### src/rtl/alu_serial_sequencer_if.sv
// Request/response bundle between an operation requester and alu_serial_sequencer.
// The sequencer uses the slave modport; the requester uses master.
interface alu_serial_sequencer_if #(
    parameter int WIDTH = 8
);
    logic             start;
    logic [WIDTH-1:0] a;
    logic [WIDTH-1:0] b;
    logic [3:0]       alu_op;
    logic             busy;
    logic             done;
    logic [WIDTH-1:0] result;
    logic             carry_out;
    logic             zero;
    logic             error;
    logic             overflow;

    modport master (
        output start, a, b, alu_op,
        input  busy, done, result, carry_out, zero, error, overflow
    );

    modport slave (
        input  start, a, b, alu_op,
        output busy, done, result, carry_out, zero, error, overflow
    );
endinterface

### src/rtl/alu_serial_sequencer.sv
// Bit-serial operand sequencer driving an external 1-bit ALU slice, LSB first.
// Define ALU_SEQ_OVERFLOW_EN to build the signed-overflow flag; otherwise overflow is tied to 0.
module alu_serial_sequencer #(
    parameter int WIDTH = 8
) (
    input  logic                  clk,
    input  logic                  rst_n,
    alu_serial_sequencer_if.slave req,
    output logic                  slice_a,
    output logic                  slice_b,
    output logic                  slice_cin,
    output logic [3:0]            slice_op,
    input  logic                  slice_result,
    input  logic                  slice_cout
);

    localparam int IW = (WIDTH > 2) ? $clog2(WIDTH) : 1;

    localparam logic [3:0] OP_AND = 4'b0000;
    localparam logic [3:0] OP_OR  = 4'b0001;
    localparam logic [3:0] OP_ADD = 4'b0010;
    localparam logic [3:0] OP_SUB = 4'b0110;
    localparam logic [3:0] OP_NOR = 4'b1100;

    typedef enum logic [1:0] {
        ST_IDLE  = 2'd0,
        ST_SHIFT = 2'd1,
        ST_DONE  = 2'd2
    } state_e;

    function automatic logic op_legal(input logic [3:0] op);
        case (op)
            OP_AND, OP_OR, OP_ADD, OP_SUB, OP_NOR: op_legal = 1'b1;
            default:                               op_legal = 1'b0;
        endcase
    endfunction

    function automatic logic op_arith(input logic [3:0] op);
        case (op)
            OP_ADD, OP_SUB: op_arith = 1'b1;
            default:        op_arith = 1'b0;
        endcase
    endfunction

    state_e           state_q;
    logic [IW-1:0]    idx_q;
    logic [WIDTH-1:0] a_sh_q;
    logic [WIDTH-1:0] b_sh_q;
    logic [WIDTH-1:0] res_sh_q;
    logic [3:0]       slice_op_q;
    logic             arith_q;
    logic             carry_q;
    logic             busy_q;
    logic             done_q;
    logic [WIDTH-1:0] result_q;
    logic             carry_out_q;
    logic             zero_q;
    logic             error_q;

    logic [WIDTH-1:0] res_d;
    logic             carry_d;
    logic             last_bit_d;
    logic             accept_legal_d;
    logic             accept_illegal_d;

    // Next result/carry values from the slice, and start acceptance decode
    always_comb begin
        res_d            = {slice_result, res_sh_q[WIDTH-1:1]};
        carry_d          = arith_q ? slice_cout : 1'b0;
        last_bit_d       = (idx_q == IW'(WIDTH - 1));
        accept_legal_d   = 1'b0;
        accept_illegal_d = 1'b0;
        if (state_q == ST_IDLE && req.start) begin
            accept_legal_d   = op_legal(req.alu_op);
            accept_illegal_d = !op_legal(req.alu_op);
        end else begin
            accept_legal_d   = 1'b0;
            accept_illegal_d = 1'b0;
        end
    end

    // Sequencer FSM: operand shift registers shift right so bit 0 always feeds the slice
    always_ff @(posedge clk or negedge rst_n) begin
        if (!rst_n) begin
            state_q     <= ST_IDLE;
            idx_q       <= '0;
            a_sh_q      <= '0;
            b_sh_q      <= '0;
            res_sh_q    <= '0;
            slice_op_q  <= 4'b0000;
            arith_q     <= 1'b0;
            carry_q     <= 1'b0;
            busy_q      <= 1'b0;
            done_q      <= 1'b0;
            result_q    <= '0;
            carry_out_q <= 1'b0;
            zero_q      <= 1'b0;
            error_q     <= 1'b0;
        end else begin
            case (state_q)
                ST_IDLE: begin
                    done_q <= 1'b0;
                    if (accept_legal_d) begin
                        state_q    <= ST_SHIFT;
                        busy_q     <= 1'b1;
                        idx_q      <= '0;
                        res_sh_q   <= '0;
                        a_sh_q     <= req.a;
                        // SUB runs as A + ~B + 1 on the adder slice
                        b_sh_q     <= (req.alu_op == OP_SUB) ? ~req.b : req.b;
                        slice_op_q <= (req.alu_op == OP_SUB) ? OP_ADD : req.alu_op;
                        arith_q    <= op_arith(req.alu_op);
                        carry_q    <= (req.alu_op == OP_SUB);
                    end else if (accept_illegal_d) begin
                        state_q     <= ST_DONE;
                        done_q      <= 1'b1;
                        result_q    <= '0;
                        carry_out_q <= 1'b0;
                        zero_q      <= 1'b1;
                        error_q     <= 1'b1;
                    end else begin
                        state_q <= ST_IDLE;
                    end
                end
                ST_SHIFT: begin
                    res_sh_q <= res_d;
                    a_sh_q   <= a_sh_q >> 1;
                    b_sh_q   <= b_sh_q >> 1;
                    idx_q    <= idx_q + IW'(1);
                    if (last_bit_d) begin
                        state_q     <= ST_DONE;
                        busy_q      <= 1'b0;
                        done_q      <= 1'b1;
                        result_q    <= res_d;
                        zero_q      <= (res_d == '0);
                        carry_out_q <= carry_d;
                        error_q     <= 1'b0;
                        a_sh_q      <= '0;
                        b_sh_q      <= '0;
                        slice_op_q  <= 4'b0000;
                        arith_q     <= 1'b0;
                        carry_q     <= 1'b0;
                    end else begin
                        carry_q <= carry_d;
                    end
                end
                ST_DONE: begin
                    done_q  <= 1'b0;
                    state_q <= ST_IDLE;
                end
                default: begin
                    state_q    <= ST_IDLE;
                    busy_q     <= 1'b0;
                    done_q     <= 1'b0;
                    a_sh_q     <= '0;
                    b_sh_q     <= '0;
                    slice_op_q <= 4'b0000;
                    arith_q    <= 1'b0;
                    carry_q    <= 1'b0;
                end
            endcase
        end
    end

`ifdef ALU_SEQ_OVERFLOW_EN
    logic overflow_q;

    // Carry into the MSB is the registered carry presented on the last bit
    always_ff @(posedge clk or negedge rst_n) begin
        if (!rst_n) begin
            overflow_q <= 1'b0;
        end else if (state_q == ST_SHIFT && last_bit_d) begin
            overflow_q <= arith_q & (carry_q ^ slice_cout);
        end else if (accept_illegal_d) begin
            overflow_q <= 1'b0;
        end else begin
            overflow_q <= overflow_q;
        end
    end

    assign req.overflow = overflow_q;
`else
    assign req.overflow = 1'b0;
`endif

    assign req.busy      = busy_q;
    assign req.done      = done_q;
    assign req.result    = result_q;
    assign req.carry_out = carry_out_q;
    assign req.zero      = zero_q;
    assign req.error     = error_q;

    assign slice_a   = a_sh_q[0];
    assign slice_b   = b_sh_q[0];
    assign slice_cin = carry_q;
    assign slice_op  = slice_op_q;

endmodule

### src/flat_wrapper.sv
// flat-port wrapper written by rule: the top's interface ports become plain ports
module alu_serial_sequencer_flat 
#(
    parameter int WIDTH = 8
)
  (clk, rst_n, slice_a, slice_b, slice_cin, slice_op, slice_result, slice_cout, req_start, req_a, req_b, req_alu_op, req_busy, req_done, req_result, req_carry_out, req_zero, req_error, req_overflow);
  alu_serial_sequencer_if #(.WIDTH(WIDTH)) req_i ();
  input  logic clk;
  input  logic rst_n;
  output logic slice_a;
  output logic slice_b;
  output logic slice_cin;
  output logic [3:0] slice_op;
  input  logic slice_result;
  input  logic slice_cout;
  input wire logic [$bits(req_i.start)-1:0] req_start;
  input wire logic [$bits(req_i.a)-1:0] req_a;
  input wire logic [$bits(req_i.b)-1:0] req_b;
  input wire logic [$bits(req_i.alu_op)-1:0] req_alu_op;
  output wire logic [$bits(req_i.busy)-1:0] req_busy;
  output wire logic [$bits(req_i.done)-1:0] req_done;
  output wire logic [$bits(req_i.result)-1:0] req_result;
  output wire logic [$bits(req_i.carry_out)-1:0] req_carry_out;
  output wire logic [$bits(req_i.zero)-1:0] req_zero;
  output wire logic [$bits(req_i.error)-1:0] req_error;
  output wire logic [$bits(req_i.overflow)-1:0] req_overflow;
  assign req_i.start = req_start;
  assign req_i.a = req_a;
  assign req_i.b = req_b;
  assign req_i.alu_op = req_alu_op;
  assign req_busy = req_i.busy;
  assign req_done = req_i.done;
  assign req_result = req_i.result;
  assign req_carry_out = req_i.carry_out;
  assign req_zero = req_i.zero;
  assign req_error = req_i.error;
  assign req_overflow = req_i.overflow;
  alu_serial_sequencer #(.WIDTH(WIDTH)) u_core (.clk(clk), .rst_n(rst_n), .req(req_i), .slice_a(slice_a), .slice_b(slice_b), .slice_cin(slice_cin), .slice_op(slice_op), .slice_result(slice_result), .slice_cout(slice_cout));
endmodule
### config.mk
export PLATFORM = ihp-sg13g2
export DESIGN_NAME = alu_serial_sequencer_flat
export DESIGN_NICKNAME = d
export VERILOG_FILES = /design/src/rtl/alu_serial_sequencer_if.sv /design/src/rtl/alu_serial_sequencer.sv /design/src/flat_wrapper.sv
export SDC_FILE = /design/constraint.sdc
export NUM_CORES = 1
export LEC_CHECK = 0
export ABC_AREA = 0
export BUFFER_PORTS_ARGS = -buffer_cell sg13g2_buf_2
export CORE_UTILIZATION = 25
export DETAILED_ROUTE_END_ITERATION = 8
export GPL_TIMING_DRIVEN = 0
export SLEW_MARGIN = 20
export SYNTH_ARGS = -nofsm -noshare
export SYNTH_HDL_FRONTEND = slang
export SYNTH_SLANG_ARGS = --single-unit
### constraint.sdc
create_clock -name clk -period 3.1 [get_ports clk]
set_input_delay 0.155 -clock clk [delete_from_list [all_inputs] [get_ports clk]]
set_output_delay 0.155 -clock clk [all_outputs]
set_load 0.02 [all_outputs]
==> results.md, run 1 <==
* Gate power share at 0.268
* Crit path time final at between 1000 and 1500 ps
* Layout area overhead at 18.0%
* Post-CTS sizing at 0
* Hold Vio Cnt, Final at 0
* Achievable frequency at between 600 and 700 MHz
* Initial Utilization at 0.256
* Peak supply drop at ~4.7 mV
* CTS tree: built
* Worst hold path depth at 3
* First-pass GRT wire length at around 12 mm
* Setup TNS at 0 ps
* Syn_nets at around 250
* Library cells used by synthesis at 26
* CTS buffer count at 9
* HP Start: req_a[7]
* Die width at between 150 and 200 um
* Share of layout cells above drive strength 1 at 0.214
* Gr ovfl total at 0
* Vias in the first global route at approximately 1800
* Residual DRC at 0
* Die H at 158 um
* DRT iter0 DRCs at 83
* Outcome: finished, final reports clean
* Final nets at 320
* R2R depth at 8
* Max layer used: Metal4
* Leakage at between 0.6 and 0.7 uW
* FF+latch count, synth at 46
* Post-route clock period utilization at 0.465
* Critical path type: reg2reg
* Slew @ Worst Pin at 319 ps
* Tapcell count at 0
* Crit path from: u_core.idx_q[0]
* WL Metal3 at about 3.6 mm
* PD cells at roughly 430 nW/um^2
* Post-DP HPWL at between 5 and 6 mm
* Largest net degree at the start of global routing at 9
* Worst-Skew Late Latency at roughly 230 ps
* GP Congestion at roughly 0.5
* Worst-path clk slew at about 50 ps
* Setup crit start kind: flip-flop
* Fin Clk Skew at approximately 4.2 ps
* Clk pwr share at 0.125
* PortBufs at 44
* Metal2 wire length at around 3.9 mm
* Post-Syn Area per Cell at 17.3 sq um
* WL final at between 7 and 8 mm
* Int Pwr at ~1400 uW
* Post-CTS setup buffers at 0
* Number of diodes at 0
* Initial antenna violation count at 0
* Cell Area, Synth at around 3800 sq um
* Fill count at 1000
* Gate Count Post-Synth at 220
* Routed Metal4 length at slightly above 90 um
* H-tree Lvls at 3
* CTS Buffer Depth at 2
* All-layer global routing usage at 0.0422
* Slew margin rel. at 0.873
* Drt wl/cell at 25.5 um
* Seq/Total Area, Yosys at 0.591
* RSZ-0062 raised after global routing: no
* Count of final setup violators at 0
* Max-fanout violation count at 0
* Critical Path RT at 3220 ps
* Core area at 14900 sq um
* Yosys warnings at 1
* Num Clock Sinks at 46
* CP endpoint kind: flip-flop
* Die area at about 25000 sq um
* Final count of pins violating max slew at 0
* Worst R2R Start: u_core.idx_q[0]
* Root buf cell: buf_4
* Setup WS post-layout at ~1700 ps
* Antenna viol nets, final at 0
* Reg power frac at 0.607
* Worst-path fanout max at 8
* NetSw at roughly 510 uW
* Max-cap violations at 0
* IO Pins at 46
* Drt pass-1 iters at 4
* Setup slack at placement at between 1500 and 2000 ps
* Post-CTS Hold Buffers at 0
* Core Rows at 32
* Worst Hold Class: in2reg
* Number of vias per cell at just under 6
* Via count at approximately 1700
* Arr. time, crit path at about 1600 ps
* Net Sw Frac at 0.265
==> Yosys cell counts <==
master | instances | area, sq um
tielo | 1 | 7.26
buf_1 | 6 | 43.5
and3_1 | 2 | 25.4
a21o_1 | 1 | 12.7
inv_1 | 22 | 120
buf_2 | 5 | 45.4
or3_1 | 1 | 12.7
dfrbpq_1 | 46 | 2250
nor2_1 | 18 | 131
xor2_1 | 8 | 116
nor2b_1 | 4 | 36.3
a21oi_1 | 17 | 154
nor3_1 | 1 | 9.07
nand4_1 | 2 | 21.8
nand3_1 | 2 | 18.1
nand2b_1 | 2 | 18.1
nor2b_2 | 1 | 12.7
and2_1 | 5 | 45.4
nor2_2 | 2 | 21.8
nand2_1 | 24 | 174
o21ai_1 | 20 | 181
nor4_1 | 2 | 21.8
mux2_1 | 2 | 36.3
a22oi_1 | 23 | 250
a221oi_1 | 1 | 14.5
buf_4 | 2 | 29.0
==> state kept, by name (all words and copies together) (netlist names) <==
name / flops
u_core.req.error: 1
u_core.res_sh_q: 7
u_core.a_sh_q: 8
u_core.slice_op: 4
u_core.b_sh_q: 8
u_core.req.carry_out: 1
u_core.req.zero: 1
u_core.idx_q: 3
u_core.req.busy: 1
u_core.state_q: 1
u_core.arith_q: 1
u_core.slice_cin: 1
u_core.req.result: 8
u_core.req.done: 1
==> final timing paths <==
check / endpoint / slack (ps)
worst max-delay path: u_core.req.result[7] / 1660
worst min-delay path: u_core.a_sh_q[7] / 80
worst max register to register: u_core.req.result[7] / 1660
worst min register to register: u_core.req.result[5] / 290
max in group asynchronous: u_core.req.result[3] / 2000
min in group asynchronous: u_core.res_sh_q[6] / 240
==> layout by cell type (no fill, tap or decap) <==
cell type	instances
a21o_1	1
a21oi_1	17
a221oi_1	1
a22oi_1	23
and2_1	5
and3_1	2
buf_1	26
buf_2	49
buf_4	11
dfrbpq_1	46
inv_1	24
mux2_1	2
nand2_1	24
nand2b_1	2
nand3_1	2
nand4_1	2
nor2_1	18
nor2_2	2
nor2b_1	4
nor2b_2	1
nor3_1	1
nor4_1	2
o21ai_1	20
or3_1	1
tielo	1
xor2_1	8
==> per-layer routing <==
layer,up-vias,global-route usage
Metal5,-,0
Metal4,0,0
Metal3,18,0.0704
Metal2,784,0.102
Metal1,937,-
==> cell families after synthesis <==
family | count (synthesis) | share of synthesized area
other | 1 | 0.00190
buffers and inverters | 35 | 0.0624
XOR/XNOR | 8 | 0.0305
flip-flops | 46 | 0.591
multiplexers | 2 | 0.00952
AO/OA/AOI/OAI | 62 | 0.161
AND/OR/NAND/NOR | 66 | 0.144
==> stage by stage <==
stage          instances  utilization  hold slack (ps)  power [uW]  cell area (sq um)
4_1_cts              295        0.303             77.8        1930               4500
2_1_floorplan        220            -              251        1500               3810
3_3_place_gp         264        0.283              274        1650               4210
5_1_grt              295        0.303             73.9        2030               4500
3_5_place_dp         284        0.293              279        1700               4360
6_report             295        0.303             83.7        1920               4500
==> power by group through the flow <==
stage,sequential [uW],clock [uW],combinational (uW)
floorplan,1190,0,314
global placement,1170,0,480
detailed placement,1180,0,518
CTS,1170,246,522
global route,1180,268,582
finish,1160,239,514
==> final cells by class <==
type	count	area [sq um]	share of cell area
Clock buffer	9	131	0.0290
Buffer	13	118	0.0262
Inverter	22	120	0.0266
Sequential cell	46	2250	0.501
Timing Repair Buffer	64	544	0.121
Tie cell	1	7.26	0.00161
Multi-Input combinational cell	138	1310	0.292
Clock inverter	2	10.9	0.00242
==> worst max-delay path, stage by stage, from the launching register on <==
cell and delay (ps):
dfrbpq_1 230, nand3_1 250, nor2_2 140, buf_1 200
a21oi_1 90, buf_2 120, buf_1 140, a22oi_1 110
inv_1 50
(Power assumes the default switching activity.)
==> run 2, diff against run 1 <==
==> constraint.sdc (replaced) <==
create_clock -name clk -period 1.3 [get_ports clk]
set_input_delay 0.065 -clock clk [delete_from_list [all_inputs] [get_ports clk]]
set_output_delay 0.065 -clock clk [all_outputs]
set_load 0.02 [all_outputs]
==> run 2 against run 1 <==
  * Global-route usage about the same
  * Clock power up 140%
  * First-iteration DRC count down 11%
  * Sequential cell count unchanged
  * Core utilization up 0.61 points
  * Via count unchanged
  * Cell count up 1.0%
  * Combinational power up 150%
  * Critical path depth down 1
  * Die area unchanged
  * Design area up 2.0%
  * Clock skew about the same
  * Critical path type unchanged
==> results.md, run 2 (synthesized netlist as in run 1, its figures left out) <==
* Outcome: finished, final reports clean
* Die width at 158 um (unchanged)
* Final count of pins violating max slew at 0 (unchanged)
* Largest net degree at the start of global routing at 9 (unchanged)
* CTS Buffer Depth at 2 (unchanged)
* Core Rows at 32 (unchanged)
* Max layer used: Metal4
* Number of diodes at 0 (unchanged)
* Core area at 14900 sq um (unchanged)
* Slew margin rel. at 0.859 (-0.0135)
* Layout Cell Area excl Fill at 4590 sq um (+2.0%)
* Worst-path fanout max at 8 (unchanged)
* Number of vias per cell at 5.84 (-1.0%)
* PD cells at 1010 nW/um^2 (+140%)
* Count of final setup violators at 0 (unchanged)
* Setup TNS at 0 ps (unchanged)
* Routed Metal4 length at 39 um (-58%)
* Layout area overhead at 20.4%
* Setup crit start kind: flip-flop
* CP endpoint kind: flip-flop
* Arr. time, crit path at 1280 ps (-280 ps)
* Antenna viol nets, final at 0 (unchanged)
* Achievable frequency at 855 MHz (+23%)
* WL Metal3 at 3.56 mm (-0.11%)
* CTS buffer count at 9 (unchanged)
* Leakage at 0.662 uW (-0.42%)
* Root buf cell: buf_4
* Worst Hold Class: in2reg
* Vias in the first global route at 1812 (+1.2%)
* First-pass GRT wire length at 12.0 mm (+0.49%)
* Worst-path clk slew at 50 ps (about the same)
* Hold Vio Cnt, Final at 0 (unchanged)
* Setup WS post-layout at 131 ps (-1530 ps)
* Commonest non-fill, non-tap cell in the layout: buf_2
* Most frequent cells in the layout: buf_2 (55), dfrbpq_1 (45), inv_1 (24), nand2_1 (24), a22oi_1 (23)
* Power, Total at 4620 uW (+140%)
* Placement Cell Area at 4360 sq um (unchanged)
* IO Pins at 46 (unchanged)
* All-layer global routing usage at 0.0423 (+0.000155)
* GP Congestion at 0.514 (unchanged)
* H-tree Lvls at 3 (unchanged)
* Slew @ Worst Pin at 353 ps (+33.8 ps)
* Tapcell count at 0 (unchanged)
* Via count at 1739 (unchanged)
* Die area at 25100 sq um (unchanged)
* Initial Utilization at 0.256 (unchanged)
* Fill count at 996 (-0.40%)
* Worst-Skew Late Latency at 230 ps (about the same)
* Setup slack at placement at -152 ps (-1750 ps)
* Num Clock Sinks at 46 (unchanged)
* Post-route clock period utilization at 0.899 (+0.434)
* RSZ-0062 raised after global routing: no
* Critical Path RT at 1410 ps (-1810 ps)
* CTS tree: built
* PortBufs at 44 (unchanged)
* Peak supply drop at 11.3 mV (+140%)
* Residual DRC at 0 (unchanged)
* Metal2 wire length at 3.98 mm (+3.3%)
* WHS at 14.4 ps (-69.2 ps)
* Drt pass-1 iters at 4 (unchanged)
* WL final at 7.58 mm (+0.92%)
* Post-DP HPWL at 5.96 mm (unchanged)
* Initial antenna violation count at 0 (unchanged)
* DRT iter0 DRCs at 74 (-11%)
* Gr ovfl total at 0 (unchanged)
* Crit path time final at 1170 ps (-273 ps)
* Drt wl/cell at 25.4 um (about the same)
* Final nets at 323 (+0.94%)
* Die H at 158 um (unchanged)
* Critical path type: reg2reg
* Share of layout cells above drive strength 1 at 0.252 (+0.0381)
* Fin Clk Skew at 4.26 ps (+0.0664 ps)
* Max-cap violations at 0 (unchanged)
* Max-fanout violation count at 0 (unchanged)
-- run 2: cell count changes in the layout (fill, tap and decap cells not counted), sizes merged --
| cell | delta |
|---|---|
| buf | +1 |
| dlygate4sd3 | +2 |
-- run 2: where the power goes --
group | switching, uW | internal, uW | total [uW]
Clock | 308 | 259 | 567
Combinational | 726 | 552 | 1280
Sequential | 189 | 2590 | 2780
Total | 1220 | 3400 | 4620
-- run 2: final cells by class --
cell class	count	area, sq um	share of cell area
inverter	22	120	0.0261
tie	1	7.26	0.00158
buffer	12	111	0.0241
multi-input combinational	138	1320	0.288
sequential	46	2260	0.491
clock buffer	9	131	0.0285
clock inverter	2	10.9	0.00237
timing repair buffer	68	633	0.138
-- run 2: final timing paths --
check | from | endpoint | slack, ps | cells after the start
worst max-delay path | u_core.state_q[0] | u_core.idx_q[1] | 130 | 7
worst max register to register | u_core.state_q[0] | u_core.idx_q[1] | 130 | 7
worst min register to register | u_core.req.result[5] | u_core.req.result[5] | 300 | 2
max in group asynchronous | rst_n | u_core.req.result[3] | 280 | 5
worst min-delay path | slice_result | u_core.res_sh_q[7] | 10 | 3
min in group asynchronous | rst_n | u_core.res_sh_q[6] | 170 | 2
-- run 2: metrics by stage --
stage | util | instances
after floorplan | - | 220
after global placement | 0.283 | 264
after detailed placement | 0.293 | 284
after CTS | 0.307 | 299
after global routing | 0.309 | 298
final | 0.309 | 298
-- run 2: repair_timing --
item,4_1_cts,5_1_grt
gates resized for setup,5,11
hold buffers,2,0
hold endpoints to repair,2,0
setup buffers,2,0
gates cloned,0,0
endpoints found under the setup margin,24,31
pin swaps,1,0
-- run 2: metal layers --
metal / GRT usage / vias to the layer above
Metal1: - / 940
Metal2: 0.102 / 790
Metal3: 0.0707 / 9
Metal4: 0 / 0
Metal5: 0 / -
-- run 2: critical path, cell delays in order, from the launching register on --
cell and delay [ps]:
dfrbpq_1 210, nor2_2 80, buf_2 140, and2_1 130, nor2b_2 140, buf_1 140
buf_4 140, o21ai_1 80
==> run 3, diff against run 2 <==
--- a/config.mk
+++ b/config.mk
@@ -5,7 +5,7 @@
 export SDC_FILE = /design/constraint.sdc
 export NUM_CORES = 1
 export LEC_CHECK = 0
-export ABC_AREA = 0
+export ABC_AREA = 1
 export BUFFER_PORTS_ARGS = -buffer_cell sg13g2_buf_2
 export CORE_UTILIZATION = 25
 export DETAILED_ROUTE_END_ITERATION = 8
==> run 3 against run 2 <==
  * Largest cell class unchanged
  * Combinational power rose by 9%
  * Critical endpoint is now u_core.a_sh_q[6]
  * Setup slack improved by 9.9 ps
  * Core utilization fell by 0.78 points
  * Die area rose by 3.5%
  * Synthesized cell count rose by 14%
  * Critical path type unchanged
  * Critical path depth rose by 1
  * Sequential cell count did not move
  * Power rose by 3.9%
==> results.md, run 3 <==
* Post-Syn Area per Cell at 15.9 sq um (-8.4%)
* Vias in the first global route at 2011 (+11%)
* Area contributors post-synth: dfrbpq_1 (57%), nand2_1 (12%), nand3_1 (5.7%), o21ai_1 (4.6%), inv_1 (3.0%)
* Gate Count Post-Synth at 251 (+14%)
* RSZ-0062 raised after global routing: no
* IO Pins at 46 (unchanged)
* WL final at 8.10 mm (+6.9%)
* Gr ovfl total at 0 (unchanged)
* CTS tree: built
* Synth Flop Type: dfrbpq_1
* Setup crit start kind: flip-flop
* Final nets at 353 (+9.3%)
* Yosys warnings at 1 (unchanged)
* Num Clock Sinks at 46 (unchanged)
* Cell Area, Synth at 3980 sq um (+4.5%)
* Crit path time final at 1160 ps (-9.93 ps)
* Leakage at 0.700 uW (+5.8%)
* PD cells at 1020 nW/um^2 (+0.94%)
* Yosys top cell by area: dfrbpq_1
* Seq/Total Area, Yosys at 0.566 (-0.0254)
* Post-DP HPWL at 6.41 mm (+7.5%)
* Library cells used by synthesis at 24 (-7.7%)
* Die area at 26000 sq um (+3.5%)
* Antenna viol nets, final at 0 (unchanged)
* Number of diodes at 0 (unchanged)
* Final core utilization at 0.301 (-0.00777)
* Slew @ Worst Pin at 240 ps (-113 ps)
* All-layer global routing usage at 0.0442 (+0.00187)
* Achievable frequency at 863 MHz (+0.86%)
* Setup TNS at 0 ps (unchanged)
* Drt wl/cell at 24.7 um (-2.9%)
* CP endpoint kind: flip-flop
* Core Rows at 33 (+3.1%)
* Initial Utilization at 0.254 (-0.00260)
* DRT iter0 DRCs at 98 (+32%)
* Root buf cell: buf_4
* CTS Buffer Depth at 2 (unchanged)
* Outcome: finished, final reports clean
* Drt pass-1 iters at 4 (unchanged)
* Worst hold path depth at 3 (unchanged)
* Via count at 1870 (+7.5%)
* Peak supply drop at 12.0 mV (+6.2%)
* Share of layout cells above drive strength 1 at 0.256 (+0.00442)
* Worst-path fanout max at 8 (unchanged)
* Post-synth top cells: nand2_1 (67), dfrbpq_1 (46), nand3_1 (25)
* Most frequent cells in the layout: nand2_1 (66), buf_2 (49), dfrbpq_1 (46)
* Tapcell count at 0 (unchanged)
* Fin Clk Skew at 6.63 ps (+2.37 ps)
* Hold Vio Cnt, Final at 0 (unchanged)
* Core area at 15700 sq um (+5.5%)
* Worst-Skew Late Latency at 240 ps (about the same)
* Die H at 161 um (+1.7%)
* Layout area overhead at 18.5%
* Arr. time, crit path at 1270 ps (about the same)
* R2R depth at 8 (+1)
* Post-route clock period utilization at 0.892 (-0.00764)
* Power, Total at 4800 uW (+3.9%)
* Initial antenna violation count at 0 (unchanged)
* H-tree Lvls at 3 (unchanged)
* GP Congestion at 0.480 (-6.6%)
* Max-fanout violation count at 0 (unchanged)
* Worst-path clk slew at 50 ps (about the same)
* Largest net degree at the start of global routing at 9 (unchanged)
* Critical path type: reg2reg
* FF+latch count, synth at 46 (unchanged)
* PortBufs at 43 (-2.3%)
* Syn_nets at 276 (+13%)
* Most common cell in the synthesized netlist: nand2_1
* CTS buffer count at 9 (unchanged)
* Commonest non-fill, non-tap cell in the layout: nand2_1
* Post-synth top area share at 0.566 (-0.0254)
* Count of final setup violators at 0 (unchanged)
* Final count of pins violating max slew at 0 (unchanged)
* Die width at 161 um (+1.7%)
* First-pass GRT wire length at 12.8 mm (+6.7%)
* Worst Hold Class: in2reg
* Slew margin rel. at 0.904 (+0.0451)
* Max-cap violations at 0 (unchanged)
* Residual DRC at 0 (unchanged)
* Number of vias per cell at 5.70 (-2.3%)
* Critical Path RT at 1410 ps (about the same)
-- run 3: changes by cell type after synthesis, moves of 4 or more --
cell      previous run  this run
a21oi_1             17         9
a22oi_1             23         9
and2_1               5         0
buf_1                6         2
nand2_1             24        67
nand2_2              0         7
nand2b_1             2         9
nand3_1              2        25
xor2_1               8         1
-- run 3: final timing paths --
check                                      to        startpoint  slack (ps)
max                          u_core.a_sh_q[6]   u_core.req.done         140
min                          u_core.a_sh_q[7]          req_a[7]          10
max reg2reg                  u_core.a_sh_q[6]   u_core.req.done         140
min reg2reg                  u_core.b_sh_q[0]  u_core.b_sh_q[0]         290
max in group asynchronous  u_core.slice_op[0]             rst_n         370
min in group asynchronous    u_core.b_sh_q[7]             rst_n         380
-- run 3: repair_timing --
action / 4_1_cts / 5_1_grt
gates resized for setup: 5 / 6
hold endpoints to repair: 0 / 1
endpoints found under the setup margin: 23 / 25
hold buffers: 0 / 1
pin swaps: 2 / 0
setup buffers: 2 / 0
-- run 3: cell families (layout without fill, tap and decap cells) --
family | Yosys count | in the layout | share of synthesized area
flip-flops | 46 | 46 | 0.566
XOR/XNOR | 1 | 1 | 0.00364
other | 1 | 1 | 0.00182
AND/OR/NAND/NOR | 129 | 129 | 0.263
buffers and inverters | 34 | 111 | 0.0679
AO/OA/AOI/OAI | 40 | 40 | 0.0979
-- run 3: critical path, stage by stage, from the launching register on --
cell      delay [ps]
dfrbpq_1         200
inv_1             50
nand2_2          120
nor2_2           100
buf_2            140
buf_2            120
buf_2            140
a22oi_1          100
a21oi_2           90
-- run 3: metal layers --
layer	global-route usage	wire length, um	vias up
Metal1	-	-	1006
Metal2	0.114	4560	850
Metal3	0.0681	3490	14
Metal5	0	0	-
Metal4	0	58	0
-- run 3: cell type report --
class | instances | area (sq um)
fillers | 1083 | 11000
flip-flops and latches | 46 | 2250
multi-input cells | 170 | 1470
repair buffers | 66 | 581
inverters | 26 | 154
clock buffers | 9 | 131
plain buffers | 8 | 118
clock inverters | 2 | 10.9
tie cells | 1 | 7.26
-- run 3: metrics by stage --
step,hold slack [ps],worst slack (ps),area (sq um),cells
after floorplan,162,290,3980,251
after global placement,252,122,4370,294
after detailed placement,250,-388,4520,314
after CTS,2.48,24.2,4680,327
after global routing,8.88,6.99,4720,328
final,10.5,141,4720,328
-- run 3: power by group --
group,internal (uW),total (uW),switching [uW]
sequential,2650,2840,185
combinational,571,1400,827
clock,259,570,311
total,3480,4800,1320
